## src/rtl/seg_scan_driver_pkg.sv

```systemverilog
// Shared definitions for the seven-segment scan driver.
//   scan_state_e  : per-slot FSM states (GAP = all-off gap, SHOW = digit lit)
//   SEG_0..SEG_F  : abcdefg patterns (bit 6 = a, bit 0 = g), 1 = segment lit
//   an_on/an_off  : anode drive level for a lit / dark digit given its polarity
package seg_scan_driver_pkg;

    typedef enum logic {
        GAP  = 1'b0,
        SHOW = 1'b1
    } scan_state_e;

    localparam logic [6:0] SEG_0 = 7'b1111110;
    localparam logic [6:0] SEG_1 = 7'b0110000;
    localparam logic [6:0] SEG_2 = 7'b1101101;
    localparam logic [6:0] SEG_3 = 7'b1111001;
    localparam logic [6:0] SEG_4 = 7'b0110011;
    localparam logic [6:0] SEG_5 = 7'b1011011;
    localparam logic [6:0] SEG_6 = 7'b1011111;
    localparam logic [6:0] SEG_7 = 7'b1110000;
    localparam logic [6:0] SEG_8 = 7'b1111111;
    localparam logic [6:0] SEG_9 = 7'b1111011;
    localparam logic [6:0] SEG_A = 7'b1110111;
    localparam logic [6:0] SEG_B = 7'b0011111;
    localparam logic [6:0] SEG_C = 7'b1001110;
    localparam logic [6:0] SEG_D = 7'b0111101;
    localparam logic [6:0] SEG_E = 7'b1001111;
    localparam logic [6:0] SEG_F = 7'b1000111;

    function automatic logic an_on(input logic act_low);
        return ~act_low;
    endfunction

    function automatic logic an_off(input logic act_low);
        return act_low;
    endfunction

endpackage

```

## src/rtl/seg_scan_driver_seg7.sv

```systemverilog
// seg7_hex_decode: pure combinational hex nibble to abcdefg decoder.
//   nib : 4-bit hex value
//   seg : {a,b,c,d,e,f,g}, active-high
module seg7_hex_decode
    import seg_scan_driver_pkg::*;
(
    input  logic [3:0] nib,
    output logic [6:0] seg
);

    always_comb begin
        seg = SEG_0;
        case (nib)
            4'h0: seg = SEG_0;
            4'h1: seg = SEG_1;
            4'h2: seg = SEG_2;
            4'h3: seg = SEG_3;
            4'h4: seg = SEG_4;
            4'h5: seg = SEG_5;
            4'h6: seg = SEG_6;
            4'h7: seg = SEG_7;
            4'h8: seg = SEG_8;
            4'h9: seg = SEG_9;
            4'hA: seg = SEG_A;
            4'hB: seg = SEG_B;
            4'hC: seg = SEG_C;
            4'hD: seg = SEG_D;
            4'hE: seg = SEG_E;
            4'hF: seg = SEG_F;
            default: seg = SEG_0;
        endcase
    end

endmodule

```

## src/rtl/seg_scan_driver.sv

```systemverilog
// seg_scan_driver: time-multiplexed driver for a DIGITS-wide 7-segment bank.
//   clk, rst           : clock / async active-low reset
//   load_valid/ready   : word handshake; load_ready = no word pending
//   load_data, load_dp : nibble k and dp bit k belong to digit k (0 = rightmost)
//   blank_lz           : live leading-zero suppression enable
//   a..g, dp           : registered segment / decimal point outputs, active-high
//   an                 : registered digit enables, polarity from AN_ACT_LOW
//   frame_tick         : high during the last SHOW cycle of the last digit
// A loaded word waits in a shadow register and is copied into the displayed
// (active) register only on the frame boundary edge, so a frame never mixes words.
module seg_scan_driver
    import seg_scan_driver_pkg::*;
#(
    parameter int DIGITS     = 4,
    parameter int PRESCALE   = 1000,
    parameter int BLANK_GAP  = 2,
    parameter int AN_ACT_LOW = 1
) (
    input  logic                  clk,
    input  logic                  rst,
    input  logic                  load_valid,
    output logic                  load_ready,
    input  logic [4*DIGITS-1:0]   load_data,
    input  logic [DIGITS-1:0]     load_dp,
    input  logic                  blank_lz,
    output logic                  a,
    output logic                  b,
    output logic                  c,
    output logic                  d,
    output logic                  e,
    output logic                  f,
    output logic                  g,
    output logic                  dp,
    output logic [DIGITS-1:0]     an,
    output logic                  frame_tick
);

    localparam int CNT_MAX = (PRESCALE > BLANK_GAP) ? PRESCALE : BLANK_GAP;
    localparam int CW      = $clog2(CNT_MAX + 1);
    localparam int IW      = (DIGITS > 1) ? $clog2(DIGITS) : 1;
    localparam logic [CW-1:0] SHOW_LAST = CW'(PRESCALE - 1);
    localparam logic [CW-1:0] GAP_LAST  = (BLANK_GAP > 0) ? CW'(BLANK_GAP - 1) : '0;
    localparam logic [IW-1:0] IDX_LAST  = IW'(DIGITS - 1);
    // With no gap the slot restarts directly in SHOW.
    localparam scan_state_e   SLOT_START = (BLANK_GAP > 0) ? GAP : SHOW;
    localparam logic          ACT_LOW    = (AN_ACT_LOW != 0);

    scan_state_e            state, state_nx;
    logic [IW-1:0]          idx, idx_nx;
    logic [CW-1:0]          cnt, cnt_nx;

    logic [DIGITS-1:0][3:0] shadow, active;
    logic [DIGITS-1:0]      shadow_dp, active_dp;
    logic                   pending;

    logic [DIGITS-1:0][6:0] dec_seg;
    logic [DIGITS-1:0]      blank;
    logic                   keep;
    logic                   lit;

    logic [DIGITS-1:0]      an_d, an_q;
    logic [6:0]             seg_d, seg_q;
    logic                   dp_d, dp_q;

    // ---------------- FSM: state register ----------------
    always_ff @(posedge clk or negedge rst) begin
        if (!rst) begin
            state <= SLOT_START;
            idx   <= '0;
            cnt   <= '0;
        end else begin
            state <= state_nx;
            idx   <= idx_nx;
            cnt   <= cnt_nx;
        end
    end

    // ---------------- FSM: next state ----------------
    always_comb begin
        state_nx = state;
        idx_nx   = idx;
        cnt_nx   = cnt + CW'(1);
        case (state)
            GAP: begin
                if (cnt == GAP_LAST) begin
                    state_nx = SHOW;
                    cnt_nx   = '0;
                end
            end
            SHOW: begin
                if (cnt == SHOW_LAST) begin
                    state_nx = SLOT_START;
                    cnt_nx   = '0;
                    idx_nx   = (idx == IDX_LAST) ? '0 : idx + IW'(1);
                end
            end
            default: begin
                state_nx = SLOT_START;
                cnt_nx   = '0;
            end
        endcase
    end

    // ---------------- FSM: outputs ----------------
    always_comb begin
        // Gated with rst so the pulse is low while reset is held, even for
        // single-cycle-frame parameter sets.
        frame_tick = rst && (state == SHOW) && (cnt == SHOW_LAST) && (idx == IDX_LAST);
        lit        = (state == SHOW) && !blank[idx];
        an_d       = {DIGITS{an_off(ACT_LOW)}};
        seg_d      = '0;
        dp_d       = 1'b0;
        if (lit) begin
            an_d[idx] = an_on(ACT_LOW);
            seg_d     = dec_seg[idx];
            dp_d      = active_dp[idx];
        end
    end

    // ---------------- load handshake / frame-synchronous update ----------------
    assign load_ready = ~pending;

    always_ff @(posedge clk or negedge rst) begin
        if (!rst) begin
            shadow    <= '0;
            shadow_dp <= '0;
            active    <= '0;
            active_dp <= '0;
            pending   <= 1'b0;
        end else if (frame_tick && pending) begin
            active    <= shadow;
            active_dp <= shadow_dp;
            pending   <= 1'b0;
        end else if (load_valid && load_ready) begin
            shadow    <= load_data;
            shadow_dp <= load_dp;
            pending   <= 1'b1;
        end
    end

    // ---------------- leading-zero mask ----------------
    // Walk from the top digit down; once a nonzero nibble or a lit dp is seen,
    // that digit and everything below it stays visible. Digit 0 never blanks.
    always_comb begin
        blank = '0;
        keep  = ~blank_lz;
        for (int k = DIGITS - 1; k >= 1; k--) begin
            keep     = keep | (|active[k]) | active_dp[k];
            blank[k] = ~keep;
        end
    end

    for (genvar gi = 0; gi < DIGITS; gi++) begin : g_dec
        seg7_hex_decode u_dec (
            .nib (active[gi]),
            .seg (dec_seg[gi])
        );
    end

    // ---------------- output registers ----------------
    always_ff @(posedge clk or negedge rst) begin
        if (!rst) begin
            an_q  <= {DIGITS{an_off(ACT_LOW)}};
            seg_q <= '0;
            dp_q  <= 1'b0;
        end else begin
            an_q  <= an_d;
            seg_q <= seg_d;
            dp_q  <= dp_d;
        end
    end

    assign {a, b, c, d, e, f, g} = seg_q;
    assign dp = dp_q;
    assign an = an_q;

endmodule

```

## config.mk

```make
export PLATFORM = ihp-sg13g2
export DESIGN_NAME = seg_scan_driver
export DESIGN_NICKNAME = d
export VERILOG_FILES = /design/src/rtl/seg_scan_driver_pkg.sv /design/src/rtl/seg_scan_driver_seg7.sv /design/src/rtl/seg_scan_driver.sv
export SDC_FILE = /design/constraint.sdc
export NUM_CORES = 1
export LEC_CHECK = 0
export BUFFER_PORTS_ARGS = -buffer_cell sg13g2_buf_4
export CAP_MARGIN = 20
export CORE_UTILIZATION = 59
export DETAILED_ROUTE_END_ITERATION = 8
export PLACE_DENSITY = 0.88
export RECOVER_POWER = 50
export SETUP_SLACK_MARGIN = 0.15
export SKIP_LAST_GASP = 1
export SLEW_MARGIN = 25
export SYNTH_ARGS = -nofsm -noshare
export SYNTH_HDL_FRONTEND = slang
export SYNTH_SLANG_ARGS = --single-unit
```

## constraint.sdc

```tcl
create_clock -name clk -period 1.95 [get_ports clk]
set_clock_uncertainty 0.15 [all_clocks]
set_input_delay 0.39 -clock clk [delete_from_list [all_inputs] [get_ports clk]]
set_output_delay 0.39 -clock clk [all_outputs]
set_load 0.02 [all_outputs]
```

# After elaboration in Yosys (flattened, before gate mapping)

Memories as Yosys holds them, arrays and structs flattened.
Cells that the tools add are included.
W data, S select, Z words.

Memory bits (read-only): 448
Register bits: 66
Output and inout bits: 14
Logic and storage cells: 76
Memories kept: 4

Memories:

| name            | depth | bits a word | rd ports | clocked after Yosys merged registers in | write ports | line                       | text |
|---|---|---|---|---|---|---|---|
| (no name shown) | 16    | 7           | 1        | 0                                       | 0           | seg_scan_driver_seg7.sv:13 | `case (nib)` |
| (no name shown) | 16    | 7           | 1        | 0                                       | 0           | seg_scan_driver_seg7.sv:13 |  |
| (no name shown) | 16    | 7           | 1        | 0                                       | 0           | seg_scan_driver_seg7.sv:13 |  |
| (no name shown) | 16    | 7           | 1        | 0                                       | 0           | seg_scan_driver_seg7.sv:13 |  |

Equal/unequal tests: 3
Add/subtract/negate cells: 2
Multiplexer cells: 20
Order comparisons: 2
Reductions and logical operators: 14
Bitwise gates (word level): 14

Operator list:

| operator                | count |
|---|---|
| $mux W10                | 2 |
| $pmux W10 S2            | 1 |
| $bmux W7 S2             | 1 |
| $mux W7                 | 2 |
| $reduce_or A4 Y1        | 3 |
| $add A10 B1 Y10 const B | 1 |
| $eq A10 B1 Y1 const B   | 1 |
| $eq A10 B10 Y1 const B  | 1 |
| $mux W1                 | 8 |
| $logic_and A1 B1 Y1     | 7 |
| $not A1 Y1              | 7 |
| $or A1 B1 Y1            | 6 |
| $bmux W1 S2             | 2 |
| $mux W4                 | 1 |
| $not A4 Y4              | 1 |
| $reduce_and A2 Y1       | 2 |
| $lt A2 B3 Y1 const B    | 1 |
| $add A2 B1 Y2 const B   | 1 |
| $demux W1 S2            | 1 |
| $eq A2 B2 Y1 const B    | 1 |
| $ge A2 B1 Y1 const B    | 1 |
| $mux W2                 | 1 |
| $pmux W1 S2             | 1 |
| $reduce_bool A2 Y1      | 1 |
| $logic_not A1 Y1        | 1 |

# Longest topological paths before layout

Gate-level depths: netlist of run 1.

Depth after elaboration: 13
Depth in mapped cells: 7
Gate-level depth less buffers: 5

# Modules after synthesis

A second synthesis of run 1 with hierarchy kept.

Cell total of the unflattened synthesis: 340
Area total of the unflattened synthesis: 6680.2 µm²

By module, submodules not included:

| module                               | instances | seq. area each (µm²) | cells an instance | area each (µm²) |
|---|---|---|---|---|
| seg_scan_driver                      | 1         | 3233.3               | 207               | 5176.5 |
| seg7_hex_decode (g_dec[2].u_dec ...) | 2         | 0.0                  | 32                | 359.1 |
| seg7_hex_decode (g_dec[1].u_dec)     | 1         | 0.0                  | 32                | 400.8 |
| seg7_hex_decode (g_dec[0].u_dec)     | 1         | 0.0                  | 37                | 384.7 |

# Worst setup path after synthesis of run 1

OpenSTA, ideal clock, no wires.

Path type: register to output
From: reg cnt[5]
To: out frame_tick
Stages on the path, launching flop included: 4
Setup slack: 514 ps
Data arrival time: 896 ps
Path through: dfrbpq_1 > nand4_1 > nor3_2 > and3_1

Longest elaborated chain between the ends: 3

RTL lines:

| element                           | line                   | text |
|---|---|---|
| from (decl)                       | seg_scan_driver.sv:50  | `logic [CW-1:0] cnt, cnt_nx;` |
| from (signal assigned)            | seg_scan_driver.sv:74  | `cnt <= cnt_nx;` |
| $eq A10 B10 Y1                    | seg_scan_driver.sv:108 | `frame_tick = rst && (state == SHOW) && (cnt == SHOW_LAST) && (idx == IDX_LAST);` |
| $logic_and A1 B1 Y1 (2 in series) | seg_scan_driver.sv:108 |  |
| to (decl)                         | seg_scan_driver.sv:35  | `output logic frame_tick` |

No other way between the ends.

# Worst setup path in the final report of run 1

From: reg cnt[2]
To: out frame_tick

Same word-level chain as after synthesis.

==> results of run 1 <==
-- Yosys cell counts, drive strengths merged, types with 5 or more instances --
master  count
nor2       27
buf        21
nand4       5
nor2b      17
a21o        7
nor3        9
or2         6
nand2      17
xnor2       6
nand2b     26
a21oi      18
o21ai      28
a221oi     13
nand3       6
nor4       10
mux2       41
and2        5
dfrbpq     66
inv        15
-- flip-flops by register name (all words and copies together) (netlist names) --
name and cells:
pending 1, active 16, active_dp 4, cnt 10, state 1, shadow_dp 4
idx 2, an 4, seg_q 7, dp 1, shadow 16
-- per-layer routing --
metal,wire [um],GRT usage (%),share of wire [%]
Metal3,4520,11.9,41
Metal4,563,0.0972,5.1
Metal5,0,0,0
Metal2,6010,22.2,54
-- layout by cell type, fill, tap and decap left out, types with 13 or more instances in the layout --
cell      instances
o21ai_1          28
buf_8            16
buf_1            43
inv_1            29
mux2_1           41
nor2b_1          17
nand2_1          17
nand2b_1         26
a221oi_1         13
nor2_1           27
buf_4            37
dfrbpq_1         62
a21oi_1          18
-- where the power goes --
| group | switching, mW | internal [mW] | total (mW) |
|---|---|---|---|
| Combinational | 0.0266 | 0.0446 | 0.0713 |
| Sequential | 0.0170 | 1.85 | 1.86 |
| Clock | 0.393 | 0.639 | 1.03 |
-- what timing repair did --
action	4_1_cts	5_1_grt
setup endpoints to repair	0	6
resized for setup	0	6
setup buffers	0	4
-- critical path, cell delays in order (launching register included) --
cell	delay, ns
dfrbpq_1	0.23
and3_1	0.16
nand3_1	0.13
nor3_2	0.13
and3_1	0.15
buf_4	0.10
-- layout make-up --
cell class              count  share of cell area, %
repair buffers             80                   11.3
clock buffers              17                   5.25
clock inverters            14                   1.02
inverters                  15                   1.09
multi-input cells         254                   38.0
flip-flops and latches     66                   43.4
-- cell families (layout without fill, tap and decap cells) --
group,count (synthesis),in the layout,synth area share [%]
AOI/OAI and AO/OA,68,68,11.3
xor gates and xnor gates,10,10,2.30
buffers and inverters,36,126,3.93
DFF,66,66,51.2
muxes,42,42,12.4
and+or+nand+nor,134,134,18.9
-- worst paths after layout --
path                       depth (start not counted)         end
setup / recovery                                   5  frame_tick
hold / removal                                     2   shadow[9]
min in group asynchronous                          1  shadow[15]
max in group asynchronous                          4  shadow[11]
hold reg to reg                                    1   shadow[8]
setup reg to reg                                   5   active[1]
-- through the flow --
step	utilization, %	cell area (sq um)	setup slack, ns	power (mW)	hold WS, ns
finish	70.9	7470	0.168	2.97	0.0997
global route	70.9	7470	0.0986	3.05	0.0636
CTS	70.7	7440	0.173	2.98	0.0861
detailed placement	66.2	6970	0.297	1.95	0.145
global placement	66.2	6970	0.336	1.95	0.142
floorplan	-	6320	0.514	1.90	0.120
==> metrics.csv, run 1 <==
metric;value;unit
outcome;finished, violations left;
failing checks;fanout limit;
Register Area;0.00324;sq mm
Final setup violation count;0;
WP data arrival;1.24;ns
Netlist cell types;27;
Synth Flop Type;dfrbpq_1;
Min-Delay Path Class;in2reg;
Die ar.;0.0192;sq mm
Post-DRT Antenna Nets;0;
CTS Buf Count;17;
detailed-placement wirelength estimate;7940;um
antenna cells;0;
DRC violations left;0;
First-pass DRT Iterations;5;
drt via density;6.46;
Worst Tran Pin Value;0.355;ns
Hold Vio Cnt, Final;0;
initial core utilization;60.0;%
H-tree Lvls;4;
number of I/O port buffers;37;
Synth Warn #;1;
Routed wire per std cell;24.9;um
Max-cap violations;0;
core area;0.0105;sq mm
setup TNS;0;ns
# fillers;480;
Worst Setup End Kind;primary output;
highest clock rate;561;MHz
fin cells;446;
Yosys top cell area share;51.2;%
floorplan row count;27;
# hold bufs at CTS;0;
# IOs;38;
first-pass GRT wire length;17900;um
pwr/cell area;397;mW/mm^2
Die Y;138;um
routed via count;2880;
tap cells;0;
Total Nets Final;458;
clock latency on the worst-skew pair;0.33;ns
cell taking the most area after synthesis;dfrbpq_1;
Crit Path Category;reg2out;
CTS Sinks;66;
number of synthesized register bits;66;
grt ovf;0;
crit path from;cnt[2];
largest net degree at the start of global routing;17;
maximum root-to-sink buffer count;2;
P_leak;242;nW
max-fanout violation count;1;
reg2reg start;cnt[8];
peak supply drop;3.13;mV
Syn Std Cell Area;0.00632;sq mm
top post-synthesis cells by area;dfrbpq_1 (51%), mux2_1 (12%), o21ai_1 (4.0%);
sequential fraction of the synthesis area;51.2;%
vias in the first global route;2801;
Multi-input gate area;0.00284;sq mm
CTS clk-pin slew, worst paths;0.03;ns
GRT Overall Usage;8.21;%
Worst Path Max Fanout;5;
layout cell share with drive strength beyond 1;13.2;%
Final Max Slew Viols;0;
CTS root buf;buf_4;
Final period util;91.4;%
Reg2Reg Setup Slack;0.27;ns
routed wire length;11100;um
Syn Area/Cell;17.7;sq um
Hold Startpoint;load_data[9];
Crit path required time;1.41;ns
Startpoint Class;flip-flop;
area delta synth->final;18.2;%
gpl congestion;0.473;
Rel. slew slack;85.8;%
initial antenna violation count;0;
DRT iter0 DRCs;271;
Syn Inst Count;356;
Die W;138;um
Net Count, Synth;380;
CTS tree;built;
dpl cells;411;
min Tclk post-route;1.78;ns
RSZ-0062 raised after global routing;false;
(Power assumes the default switching activity.)
==> inputs of run 2 (changes only) <==
==> constraint.sdc (replaced) <==
create_clock -name clk -period 1.95 [get_ports clk]
set_clock_uncertainty 0.15 [all_clocks]
set_input_delay 0.195 -clock clk [delete_from_list [all_inputs] [get_ports clk]]
set_output_delay 0.195 -clock clk [all_outputs]
set_load 0.02 [all_outputs]
==> metrics.csv, run 2 (synthesis results as in run 1) <==
metric;value;unit;change
Hold EP;an[3];;
Crit Path Category;reg2reg;;
Final Max Slew Viols;0;;unchanged
H-tree Lvls;4;;unchanged
CTS tree;built;;
reg2reg start;cnt[5];;
switching power;0.425;mW;-2.7%
Rel. slew slack;88.7;%;+2.9 points
Routed wire per std cell;23.2;um;-6.6%
Multi-input gate area;0.00284;sq mm;unchanged
Crit path required time;2.01;ns;+0.60 ns
floorplan row count;27;;unchanged
Hold Vio Cnt, Final;0;;unchanged
WHS Path Cells;4;;+2
grt ovf;0;;unchanged
failing checks;fanout limit;;
clock share of power;34.2;%;-0.6 points
drt via density;6.29;;-2.5%
Hold Startpoint;blank_lz;;
First-pass DRT Iterations;4;;-1
Register Area;0.00323;sq mm;-0.22%
Top Registers;active: 16 flops, shadow: 16 flops, cnt: 10 flops;;
Reg2Reg Setup Slack;0.34;ns;+0.07 ns
area delta synth->final;21.9;%;
CTS clk-pin slew, worst paths;0.03;ns;about the same
register share of total power;62.5;%;-0.3 points
first-pass GRT wire length;17800;um;about the same
commonest non-fill, non-tap cell in the layout;dfrbpq_1;;
min Tclk post-route;1.62;ns;-0.167 ns
Total Nets Final;476;;+3.9%
number of I/O port buffers;37;;unchanged
setup TNS;0;ns;unchanged
Worst Setup End Kind;flip-flop;;
CTS Sinks;66;;unchanged
Startpoint Class;flip-flop;;
detailed-placement wirelength estimate;8070;um;+1.6%
maximum root-to-sink buffer count;2;;unchanged
Worst Path Buf+Inv;3;;+2
biggest cell delay along the critical path;0.26;ns;+0.03 ns
# IOs;38;;unchanged
fin cells;464;;+4.0%
CTS resizes;0;;unchanged
Metal2 Routed Length;5680;um;-5.5%
dpl cells;410;;-0.24%
clock latency on the worst-skew pair;0.33;ns;about the same
largest net degree at the start of global routing;17;;unchanged
GRT Overall Usage;8.18;%;-0.021 points
Metal4 wire len;635;um;+13%
DR WL Metal3;4460;um;-1.4%
crit-path leading delay family;simple AND/OR/NAND/NOR gates;;
CP max stage cell;nand4_1;;
Min-Delay Path Class;in2reg;;
Worst Path Max Fanout;6;;+1
Worst Tran Pin Value;0.283;ns;-0.0719 ns
routed wire length;10800;um;-2.8%
Post-DRT Antenna Nets;0;;unchanged
layout cell share with drive strength beyond 1;9.48;%;-3.7 points
CTS root buf;buf_4;;
highest clock rate;619;MHz;+10%
final design utilization;73.1;%;+2.2 points
DRT iter0 DRCs;347;;+28%
worst path cell trace;nand4_1 > nor4_1 > nand4_1 > buf_2 > buf_1 > buf_1 > mux2_1;;
peak supply drop;3.23;mV;+3.2%
RSZ-0062 raised after global routing;false;;
Reg2Reg Capture Point;active_dp[3];;
gpl congestion;0.473;;unchanged
Final setup violation count;0;;unchanged
DRC violations left;0;;unchanged
FF-to-FF path depth;7;;+2
Int Power;2.55;mW;+0.84%
P_leak;237;nW;-2.3%
initial core utilization;60.0;%;unchanged
initial antenna violation count;0;;unchanged
Max-cap violations;0;;unchanged
routed via count;2920;;+1.4%
outcome;finished, violations left;;
tap cells;0;;unchanged
pwr/cell area;386;mW/mm^2;-2.7%
core area;0.0105;sq mm;unchanged
Switching Fraction;14.3;%;-0.45 points
Die Y;138;um;unchanged
CTS Buf Count;17;;unchanged
combinational power share;3.3;%;+0.9 points
vias in the first global route;2874;;+2.6%
Die W;138;um;unchanged
antenna cells;0;;unchanged
WP data arrival;1.68;ns;+0.44 ns
Final period util;82.8;%;-8.5 points
max-fanout violation count;1;;unchanged
Die ar.;0.0192;sq mm;unchanged
# fillers;441;;-8.1%
most frequent cells in the layout;dfrbpq_1 (66), buf_1 (51), mux2_1 (41);;
[run 2: cell types whose count changed in the layout (fill, tap and decap cells not counted), sizes merged]
cell / change
buf: -3
dlygate4sd3: +21
[run 2: what timing repair did]
action	CTS	global route
hold endpoints to repair	21	0
setup endpoints to repair	0	8
hold buffers	21	0
setup buffers	0	2
[run 2: metal layers]
layer / global-route usage (%) / up-vias / part of all wire [%]
Metal5: 0 / - / 0.019
Metal2: 22.0 / 1306 / 53
Metal1: - / 1509 / -
Metal4: 0.146 / 2 / 5.9
Metal3: 11.9 / 103 / 41
[run 2: power by group through the flow]
| stage | clock (mW) | combinational, mW | sequential, mW |
|---|---|---|---|
| after floorplan | 0 | 0.0236 | 1.87 |
| after global placement | 0 | 0.0701 | 1.88 |
| after detailed placement | 0 | 0.0716 | 1.88 |
| after CTS | 1.04 | 0.0986 | 1.86 |
| after global routing | 1.10 | 0.106 | 1.86 |
| final | 1.02 | 0.0980 | 1.86 |
[run 2: layout make-up]
cell class                 count  area share [%]
multi-input combinational    254            36.8
clock buffer                  17            5.09
timing repair buffer          98            14.1
clock inverter                14           0.989
sequential                    66            42.0
inverter                      15            1.06
[run 2: worst max path at each step]
stage	end	slack, ns	cells after the start	start
6_report	active_dp[3]	0.34	7	cnt[5]
4_1_cts	active[6]	0.24	5	cnt[5]
3_3_place_gp	active[0]	0.40	5	cnt[5]
3_5_place_dp	active[6]	0.33	5	cnt[5]
2_1_floorplan	active[8]	0.59	5	cnt[5]
5_1_grt	frame_tick	0.22	5	cnt[1]
[run 2: tightest hold or removal path: stages]
cell and delay [ns]:
buf_4 0.06, nand3_1 0.04, a22oi_1 0.17, nor2_1 0.08
[run 2: through the flow]
step	hold WS [ns]	worst slack (ns)	power [mW]	cell area, sq um
after floorplan	0.120	0.590	1.90	6320
after global placement	0.135	0.401	1.95	6960
after detailed placement	0.135	0.330	1.95	6960
after CTS	0.0847	0.245	3.00	7770
after global routing	0.118	0.224	3.07	7700
final	0.123	0.335	2.98	7700
==> inputs of run 3 (changes only) <==
clock period = 1.65 ns   (was 1.95 ns; I/O delays follow)
==> metrics.csv, run 3 (synthesis results as in run 1) <==
metric;value;unit;change
routed via count;3041;;+4.1%
max-fanout violation count;1;;unchanged
pwr/cell area;453;mW/mm^2;+17%
Min-Delay Path Class;in2reg;;
largest net degree at the start of global routing;17;;unchanged
Total Nets Final;490;;+2.9%
Post-DRT Antenna Nets;0;;unchanged
Rel. slew slack;90.5;%;+1.8 points
Startpoint Class;primary input;;
failing checks;fanout limit;;
# fillers;434;;-1.6%
first-pass GRT wire length;18100;um;+1.6%
core area;0.0105;sq mm;unchanged
detailed-placement wirelength estimate;8370;um;+3.8%
Hold Startpoint;blank_lz;;
Hold EP;seg_q[3];;
min Tclk post-route;1.52;ns;
# IOs;38;;unchanged
FF-to-FF path depth;7;;unchanged
RSZ-0062 raised after global routing;true;;
routed wire length;11400;um;+5.4%
tap cells;0;;unchanged
highest clock rate;657;MHz;
number of I/O port buffers;37;;unchanged
Crit Path Category;in2out;;
grt ovf;0;;unchanged
P_leak;231;nW;-2.6%
WHS Path Cells;4;;unchanged
crit-path leading delay family;buffers and inverters;;
biggest cell delay along the critical path;0.34;ns;+0.08 ns
floorplan row count;27;;unchanged
Crit path required time;1.33;ns;-0.68 ns
antenna cells;0;;unchanged
initial core utilization;60.0;%;unchanged
area delta synth->final;23.9;%;
worst path cell trace;dlygate4sd3_1 > buf_1 > buf_1 > and3_1 > buf_8;;
reg2reg start;cnt[0];;
WP data arrival;1.21;ns;-0.47 ns
CTS root buf;buf_4;;
maximum root-to-sink buffer count;2;;unchanged
CTS clk-pin slew, worst paths;0.03;ns;about the same
CTS Buf Count;17;;unchanged
Final period util;92.2;%;
DRC violations left;0;;unchanged
Worst Path Max Fanout;8;;+2
initial antenna violation count;0;;unchanged
Die ar.;0.0192;sq mm;unchanged
vias in the first global route;2869;;-0.17%
H-tree Lvls;4;;unchanged
gpl congestion;0.474;;+0.21%
clock latency on the worst-skew pair;0.33;ns;about the same
First-pass DRT Iterations;4;;unchanged
Routed wire per std cell;23.8;um;+2.3%
worst hold slack;0.0790;ns;-0.0435 ns
Reg2Reg Setup Slack;0.21;ns;-0.13 ns
setup TNS;0;ns;unchanged
Top Registers;active: 16 flops, shadow: 16 flops, cnt: 10 flops;;
Worst Tran Pin Value;0.238;ns;-0.0458 ns
CTS tree;built;;
Reg2Reg Capture Point;active[10];;
CTS Sinks;66;;unchanged
CP dominant cell by count;buf_1;;
Hold Vio Cnt, Final;0;;unchanged
peak supply drop;4.68;mV;+45%
GRT Overall Usage;8.38;%;+0.19 points
drt via density;6.36;;+1.1%
commonest non-fill, non-tap cell in the layout;buf_1;;
Die W;138;um;unchanged
Final setup violation count;0;;unchanged
CP max stage cell;dlygate4sd3_1;;
Worst Setup End Kind;primary output;;
Final Max Slew Viols;0;;unchanged
DRT iter0 DRCs;332;;-4.3%
most frequent cells in the layout;buf_1 (64), dfrbpq_1 (60), mux2_1 (41);;
Die Y;138;um;unchanged
Worst Path Buf+Inv;4;;+1
outcome;finished, violations left;;
layout cell share with drive strength beyond 1;10.5;%;+0.98 points
Max-cap violations;0;;unchanged
-- run 3: changes by cell type in the layout (fill, tap and decap cells not counted), sizes merged --
cell	delta
buf	+12
dlygate4sd2	+1
dlygate4sd3	+1
-- run 3: final cells by class --
cell class	instances	area [sq um]	area share, %
Timing Repair Buffer	112	1190	15.3
Clock buffer	17	392	5.01
Sequential cell	66	3240	41.4
Clock inverter	14	76.2	0.974
Multi-Input combinational cell	254	2840	36.3
Inverter	15	81.6	1.04
-- run 3: power by group --
part / switching [mW] / internal (mW)
Clock: 0.467 / 0.755
Sequential: 0.0203 / 2.18
Combinational: 0.0381 / 0.0807
Total: 0.525 / 3.02
-- run 3: worst reg2reg max path, stage by stage, from the launching register on --
cell      delay, ns
dfrbpq_1       0.20
buf_1          0.11
nand3_1        0.09
nor4_1         0.18
nand4_1        0.21
buf_1          0.13
buf_1          0.11
mux2_1         0.15
-- run 3: through the flow --
stage	setup WS (ns)	area, sq um	utilization [%]	std cells	total power, mW
finish	0.128	7830	74.3	478	3.54
global route	0.0512	7830	74.3	478	3.65
CTS	0.150	7840	74.4	468	3.56
detailed placement	0.145	6990	66.4	414	2.31
global placement	0.238	6990	66.4	414	2.30
floorplan	0.290	6320	-	356	2.24
-- run 3: worst max-delay path by stage --
stage | slack (ns) | from | end | depth (start not counted)
final | 0.13 | rst | frame_tick | 5
after global routing | 0.05 | rst | frame_tick | 5
after CTS | 0.15 | cnt[7] | frame_tick | 5
after detailed placement | 0.15 | cnt[5] | active[1] | 5
after global placement | 0.24 | cnt[5] | active[0] | 5
after floorplan | 0.29 | cnt[5] | active[8] | 5
-- run 3: repair_timing --
item | 4_1_cts | 5_1_grt
pin swaps | 1 | 6
gates cloned | 0 | 0
setup buffers | 1 | 10
resized for setup | 6 | 6
endpoints found under the hold margin | 25 | 0
hold buffers | 22 | 0
setup endpoints to repair | 9 | 30
-- run 3: per-layer routing --
metal	wire, um	GRT usage (%)	up-vias
Metal1	-	-	1533
Metal2	5850	22.6	1355
Metal3	4610	12.0	149
Metal4	882	0.389	4
Metal5	15	0	-
